### config.mk
export PLATFORM = ihp-sg13g2
export DESIGN_NAME = sd_spi_arbiter
export DESIGN_NICKNAME = d
export VERILOG_FILES = /design/src/rtl/sd_bus_pkg.sv /design/src/rtl/sd_rr_picker.sv /design/src/rtl/sd_spi_arbiter.sv
export SDC_FILE = /design/constraint.sdc
export NUM_CORES = 1
export LEC_CHECK = 0
export BUFFER_PORTS_ARGS = -buffer_cell sg13g2_buf_2
export CORE_MARGIN = 25
export CORE_UTILIZATION = 63
export DETAILED_ROUTE_END_ITERATION = 10
export PLACE_DENSITY = 0.9
export SLEW_MARGIN = 20
export SYNTH_ARGS = -nofsm -noshare
export SYNTH_HDL_FRONTEND = slang
export SYNTH_SLANG_ARGS = --single-unit
### constraint.sdc
create_clock -name clock -period 1.9 [get_ports clock]
set_input_delay 0 -clock clock [delete_from_list [all_inputs] [get_ports clock]]
set_output_delay 0 -clock clock [all_outputs]
set_load 0.005 [all_outputs]
### src/rtl/sd_bus_pkg.sv
// Shared encodings for the SD-card SPI bus arbiter and its winner picker.
package sd_bus_pkg;

   localparam logic [1:0] sIDLE  = 2'd0;
   localparam logic [1:0] sGRANT = 2'd1;
   localparam logic [1:0] sGAP   = 2'd2;

   localparam logic [1:0] REQ_INIT  = 2'd0;
   localparam logic [1:0] REQ_READ  = 2'd1;
   localparam logic [1:0] REQ_WRITE = 2'd2;

   localparam logic [1:0] OWNER_NONE = 2'd3;

   function automatic logic [2:0] idx_to_onehot(input logic [1:0] idx);
      logic [2:0] oh;
      oh = 3'b000;
      case (idx)
         REQ_INIT:  oh = 3'b001;
         REQ_READ:  oh = 3'b010;
         REQ_WRITE: oh = 3'b100;
         default:   oh = 3'b000;
      endcase
      return oh;
   endfunction

endpackage

### src/rtl/sd_rr_picker.sv
// Winner select: initializer has absolute priority, reader/writer alternate on a tie.
// Latency: purely combinational.
// Backpressure: none; locked-out requesters are simply ineligible.
module sd_rr_picker
   import sd_bus_pkg::*;
(
   input  logic [2:0] req,
   input  logic [2:0] lockout,
   input  logic [1:0] rr_last,
   output logic       win_vld,
   output logic [1:0] win_idx
);

   logic [2:0] elig;

   assign elig = req & ~lockout;

   always_comb begin
      win_vld = |elig;
      win_idx = OWNER_NONE;
      if (elig[0])
         win_idx = REQ_INIT;
      else if (elig[1] && elig[2])
         win_idx = (rr_last == REQ_READ) ? REQ_WRITE : REQ_READ;
      else if (elig[1])
         win_idx = REQ_READ;
      else if (elig[2])
         win_idx = REQ_WRITE;
   end

endmodule

### src/rtl/sd_spi_arbiter.sv
// Shares the SD-card SPI CS/MOSI between initializer, reader and writer, one owner at a time.
// Latency: grant registered one edge after a request is seen in IDLE; CS/MOSI follow the owner combinationally.
// Backpressure: non-owners wait; owner keeps the bus until it drops req or the hold timer expires.
module sd_spi_arbiter
   import sd_bus_pkg::*;
#(
   parameter int GAP_CYCLES = 8,
   parameter int TIMEOUT_W  = 20
)
(
   input  logic       clock,
   input  logic       reset,
   input  logic [2:0] req,
   input  logic [2:0] req_mosi,
   input  logic [2:0] req_cs,
   output logic [2:0] grant,
   output logic [1:0] owner,
   output logic       CS,
   output logic       MOSI,
   output logic       busy,
   output logic       timeout_err,
   output logic [1:0] err_owner
);

   localparam int GAP_W = (GAP_CYCLES > 1) ? $clog2(GAP_CYCLES) : 1;
   localparam logic [GAP_W-1:0] GAP_LOAD = GAP_W'((GAP_CYCLES > 0) ? GAP_CYCLES - 1 : 0);
   // The edge that would carry the hold counter to all-ones is the timeout edge.
   localparam logic [TIMEOUT_W-1:0] HOLD_LAST = {TIMEOUT_W{1'b1}} - 1'b1;

   logic [1:0]           state, state_nx;
   logic [TIMEOUT_W-1:0] hold_cnt, hold_cnt_nx;
   logic [GAP_W-1:0]     gap_cnt, gap_cnt_nx;
   logic [2:0]           grant_nx;
   logic [1:0]           owner_nx;
   logic [1:0]           rr_last, rr_last_nx;
   logic [2:0]           lockout, lockout_nx, lock_set;
   logic                 terr_nx;
   logic [1:0]           err_owner_nx;

   logic                 win_vld;
   logic [1:0]           win_idx;
   logic                 own_req;
   logic                 own_cs;
   logic                 own_mosi;

   sd_rr_picker u_picker (
      .req     (req),
      .lockout (lockout),
      .rr_last (rr_last),
      .win_vld (win_vld),
      .win_idx (win_idx)
   );

   // grant is one-hot while owned, so masking selects the owner's lines without an index.
   assign own_req  = |(req & grant);
   assign own_cs   = |(req_cs & grant);
   assign own_mosi = |(req_mosi & grant);

   assign CS   = (state == sGRANT) ? own_cs   : 1'b1;
   assign MOSI = (state == sGRANT) ? own_mosi : 1'b1;
   assign busy = (state != sIDLE);

   always_comb begin
      state_nx     = state;
      hold_cnt_nx  = hold_cnt;
      gap_cnt_nx   = gap_cnt;
      grant_nx     = grant;
      owner_nx     = owner;
      rr_last_nx   = rr_last;
      terr_nx      = timeout_err;
      err_owner_nx = err_owner;
      lock_set     = 3'b000;

      case (state)
         sIDLE: begin
            if (win_vld) begin
               state_nx    = sGRANT;
               grant_nx    = idx_to_onehot(win_idx);
               owner_nx    = win_idx;
               hold_cnt_nx = '0;
               if (win_idx != REQ_INIT)
                  rr_last_nx = win_idx;
            end
         end

         sGRANT: begin
            if (!own_req || (hold_cnt == HOLD_LAST)) begin
               // A release landing on the timeout edge counts as a clean release.
               if (own_req) begin
                  terr_nx      = 1'b1;
                  err_owner_nx = owner;
                  lock_set     = grant;
               end
               grant_nx = 3'b000;
               owner_nx = OWNER_NONE;
               if (GAP_CYCLES == 0) begin
                  state_nx = sIDLE;
               end else begin
                  state_nx   = sGAP;
                  gap_cnt_nx = GAP_LOAD;
               end
            end
            if (hold_cnt != {TIMEOUT_W{1'b1}})
               hold_cnt_nx = hold_cnt + 1'b1;
         end

         sGAP: begin
            if (gap_cnt == '0)
               state_nx = sIDLE;
            else
               gap_cnt_nx = gap_cnt - 1'b1;
         end

         default: begin
            state_nx = sIDLE;
            grant_nx = 3'b000;
            owner_nx = OWNER_NONE;
         end
      endcase

      lockout_nx = (lockout | lock_set) & req;
   end

   always_ff @(posedge clock or negedge reset) begin
      if (!reset) begin
         state       <= sIDLE;
         hold_cnt    <= '0;
         gap_cnt     <= '0;
         grant       <= 3'b000;
         owner       <= OWNER_NONE;
         rr_last     <= REQ_WRITE;
         lockout     <= 3'b000;
         timeout_err <= 1'b0;
         err_owner   <= 2'd0;
      end else begin
         state       <= state_nx;
         hold_cnt    <= hold_cnt_nx;
         gap_cnt     <= gap_cnt_nx;
         grant       <= grant_nx;
         owner       <= owner_nx;
         rr_last     <= rr_last_nx;
         lockout     <= lockout_nx;
         timeout_err <= terr_nx;
         err_owner   <= err_owner_nx;
      end
   end

endmodule

==> results.py <==
metrics = {
    "placed_design": {
        "gp_congestion": 0.441,
        "numPortBuffers": 21,
        "dp_hpwl_mm": 5.59,
    },
    "die": {
        "start_util_pct": 66.2,
        "ios": 22,
        "n_tap_cell": 0,
        "dieWidth_um": 129,
        "core_area_um2": 5910,
        "die-height_um": 129,
        "core.rowCount": 20,
        "die-area_um2": 16600,
    },
    "timing": {
        "drv_fanout": 0,
        "rsz0062_at_grt": "no",
        "min_period_ns": 1.44,
        "finalCritPeriodShare_pct": 75.9,
        "hold_viol": 0,
        "holdWs_ns": 0.210,
        "skew_ns": 0.00633,
        "max_clock_freq_mhz": 693,
        "worstMarginPinSlew_ns": 0.282,
        "fin_setup_tns_ns": 0,
        "slew_headroom_pct": 88.8,
        "drv_slew": 0,
        "setup_viol": 0,
    },
    "run": {
        "maxCapViolCount": 0,
    },
    "routing": {
        "drt-metal2-wl_mm": 4.02,
        "routed-wl-metal4_um": 416,
        "routed_wl_mm": 7.42,
        "maxUsedRoutingLayer": "Metal4",
        "routedWlPerCell_um": 24.7,
        "ant_nets": 0,
        "wl_metal3_mm": 2.98,
        "vias": 2031,
        "drt_iter0_markers": 178,
        "drt-vias-per-instance": 6.77,
        "post-route-drc-count": 0,
        "dr.pass1.iters": 4,
    },
    "cells_and_area": {
        "diodes": 0,
        "n_fill_cell": 268,
        "area_delta_synth_final_pct": 10.6,
        "drive_above_1_share_pct": 11.0,
        "post-route-util_pct": 73.2,
        "finalNetCount": 311,
    },
    "worst_setup_path": {
        "rrSetupSlack_ns": 0.46,
        "required_ns": 2.01,
        "critPathCaptureType": "register",
        "cpPeakStageDelay_ns": 0.28,
        "cp_top_family": "simple AND/OR/NAND/NOR gates",
        "crit_arrival_ns": 1.56,
        "slowest_stage": "nor4_2",
        "crit_fanout": 8,
        "startpoint_type": "register",
        "path_cells": "nand4_1 > nor4_2 > a221oi_1 > buf_1 > nand3_1 > mux2_1",
        "worstSetupPathType": "reg -> reg",
        "crit_buf_inv": 1,
    },
    "global_routing": {
        "grt-ovfl-total": 0,
        "antenna_found_initial": 0,
        "grt_pass1_wl_mm": 12.0,
        "grt_usage_pct": 6.49,
        "grt_pass1_vias": 1977,
        "grt_max_degree": 9,
    },
    "logic_synthesis": {
        "synth-seq-cells": 38,
        "avgSynthCellArea_um2": 15.4,
        "synth_seq_area_share_pct": 47.6,
        "syn-instance-count": 254,
        "syn-num-nets": 265,
        "yosysWarningCount": 1,
        "syn_area_um2": 3910,
        "ys_types": 28,
    },
    "clock_network": {
        "cts_tree": "built",
        "cts_buffers": 9,
        "cts_setup_buffers": 0,
        "ctsHtreeMaxLevel": 3,
        "root_buffer": "buf_4",
        "max-clock-path-buffers": 2,
        "clock_latency_ns": 0.23,
        "clkSlewWorstSetupHoldPaths_ns": 0.04,
        "cts.sinks": 38,
    },
    "power_and_ir_drop": {
        "pwr-share-clk_pct": 15.7,
        "p_total_mw": 2.32,
        "power_switching_uw": 647,
        "p_leak_nw": 123,
        "sequentialPowerShare_pct": 58.4,
        "power_frac_comb_pct": 26.0,
        "p_per_area_nw_per_um2": 536,
        "ir_worst_vdd_mv": 3.41,
        "p_int_mw": 1.67,
        "p_sw_share_pct": 27.9,
    },
    "hold_path": {
        "hold_class": "in -> out",
    },
    "run_status": {
        "status": "finished, final reports clean",
    },
}
-- per-layer routing --
layer   vias to the layer above  GRT usage (%)
Metal5                        -              0
Metal4                        0          0.200
Metal3                       81           9.40
Metal2                      935           17.3
Metal1                     1015              -
-- tightest hold or removal path, stage by stage --
cell and delay, ns:
buf_2 0.05, a22oi_1 0.05, nand2_1 0.04, buf_2 0.07
-- stage by stage --
stage | std cells | setup slack, ns | cell area (um2)
2_1_floorplan | 254 | 0.585 | 3910
3_3_place_gp | 285 | 0.587 | 4120
3_5_place_dp | 285 | 0.504 | 4120
4_1_cts | 300 | 0.483 | 4330
5_1_grt | 300 | 0.332 | 4330
6_report | 300 | 0.457 | 4330
-- power groups by stage --
stage / logic, mW / clock network [mW] / registers [mW]
3_5_place_dp: 0.590 / 0 / 1.37
6_report: 0.603 / 0.364 / 1.35
4_1_cts: 0.597 / 0.373 / 1.35
5_1_grt: 0.669 / 0.403 / 1.37
2_1_floorplan: 0.458 / 0 / 1.33
3_3_place_gp: 0.571 / 0 / 1.36
-- kinds of logic (layout without fill, tap and decap cells) --
logic type             count (synthesis)  in the layout  synth area share (%)
AO/OA/AOI/OAI                         57             57                  14.7
AND/OR/NAND/NOR                      131            131                  30.6
flip-flops                            38             38                  47.6
buffers and inverters                 24             70                  5.19
multiplexers                           4              4                  1.90
-- repair_timing --
action,CTS,global route
hold endpoints to repair,4,0
hold buffers,4,0
resized for setup,0,0
-- state kept, by name, summed over array words and instances (netlist names) --
name,count
timeout_err,1
gap_cnt,3
state,2
hold_cnt,20
err_owner,2
owner,2
lockout,3
grant,3
rr_last,2
-- final timing paths --
kind | to | from | cells after the start
max | hold_cnt[9]$_DFFE_PN0P_ | hold_cnt[9]$_DFFE_PN0P_ | 6
max reg2reg | hold_cnt[9]$_DFFE_PN0P_ | hold_cnt[9]$_DFFE_PN0P_ | 6
min in group asynchronous | hold_cnt[3]$_DFFE_PN0P_ | reset | 2
max in group asynchronous | state[0]$_DFFE_PN0P_ | reset | 4
min | MOSI | req_mosi[2] | 4
min reg2reg | err_owner[0]$_DFFE_PN0P_ | err_owner[0]$_DFFE_PN0P_ | 2
-- layout by cell type, fill, tap and decap left out --
cell type	synthesis	routed
dlygate4sd3_1	0	4
a21oi_1	14	14
nor3_1	5	5
nand3b_1	3	3
nor4_2	2	2
nand2_1	34	34
dfrbpq_1	38	38
and4_1	3	3
nand3_1	20	20
buf_1	5	19
nand2b_1	14	14
buf_2	0	21
and3_1	1	1
or4_1	4	4
nor2_1	19	19
or3_1	2	2
nor2b_1	4	4
mux2_2	1	1
o21ai_1	24	24
inv_1	15	17
a221oi_1	1	1
nor4_1	3	3
nand4_1	9	9
mux2_1	3	3
or2_1	2	2
buf_4	1	9
and2_1	6	6
a22oi_1	7	7
a21o_1	11	11
-- final cells by class --
class                      count  area, um2  share of cell area (%)
sequential                    38       1860                    43.0
clock buffer                   9        131                    3.02
clock inverter                 2       10.9                   0.252
multi-input combinational    192       1850                    42.7
timing repair buffer          44        394                    9.10
inverter                      15       81.6                    1.89
-- synthesized netlist by cell type --
| master | instances | area, um2 |
|---|---|---|
| nor4_1 | 3 | 32.7 |
| nand3b_1 | 3 | 38.1 |
| nand3_1 | 20 | 181 |
| and2_1 | 6 | 54.4 |
| mux2_1 | 3 | 54.4 |
| and4_1 | 3 | 43.5 |
| a22oi_1 | 7 | 75.9 |
| and3_1 | 1 | 12.7 |
| a21o_1 | 11 | 140 |
| dfrbpq_1 | 38 | 1860 |
| nand2_1 | 34 | 247 |
| a21oi_1 | 14 | 127 |
| nor2_1 | 19 | 138 |
| inv_1 | 15 | 81.6 |
| buf_4 | 1 | 14.5 |
| nor2b_1 | 4 | 36.3 |
| a221oi_1 | 1 | 14.5 |
| nor4_2 | 2 | 43.5 |
| or2_1 | 2 | 18.1 |
| o21ai_1 | 24 | 218 |
| or4_1 | 4 | 58.1 |
| buf_8 | 3 | 70.8 |
| or3_1 | 2 | 25.4 |
| nand2b_1 | 14 | 127 |
| mux2_2 | 1 | 20.0 |
| buf_1 | 5 | 36.3 |
| nor3_1 | 5 | 45.4 |
| nand4_1 | 9 | 98.0 |
Power figures use the tool's default switching activity.
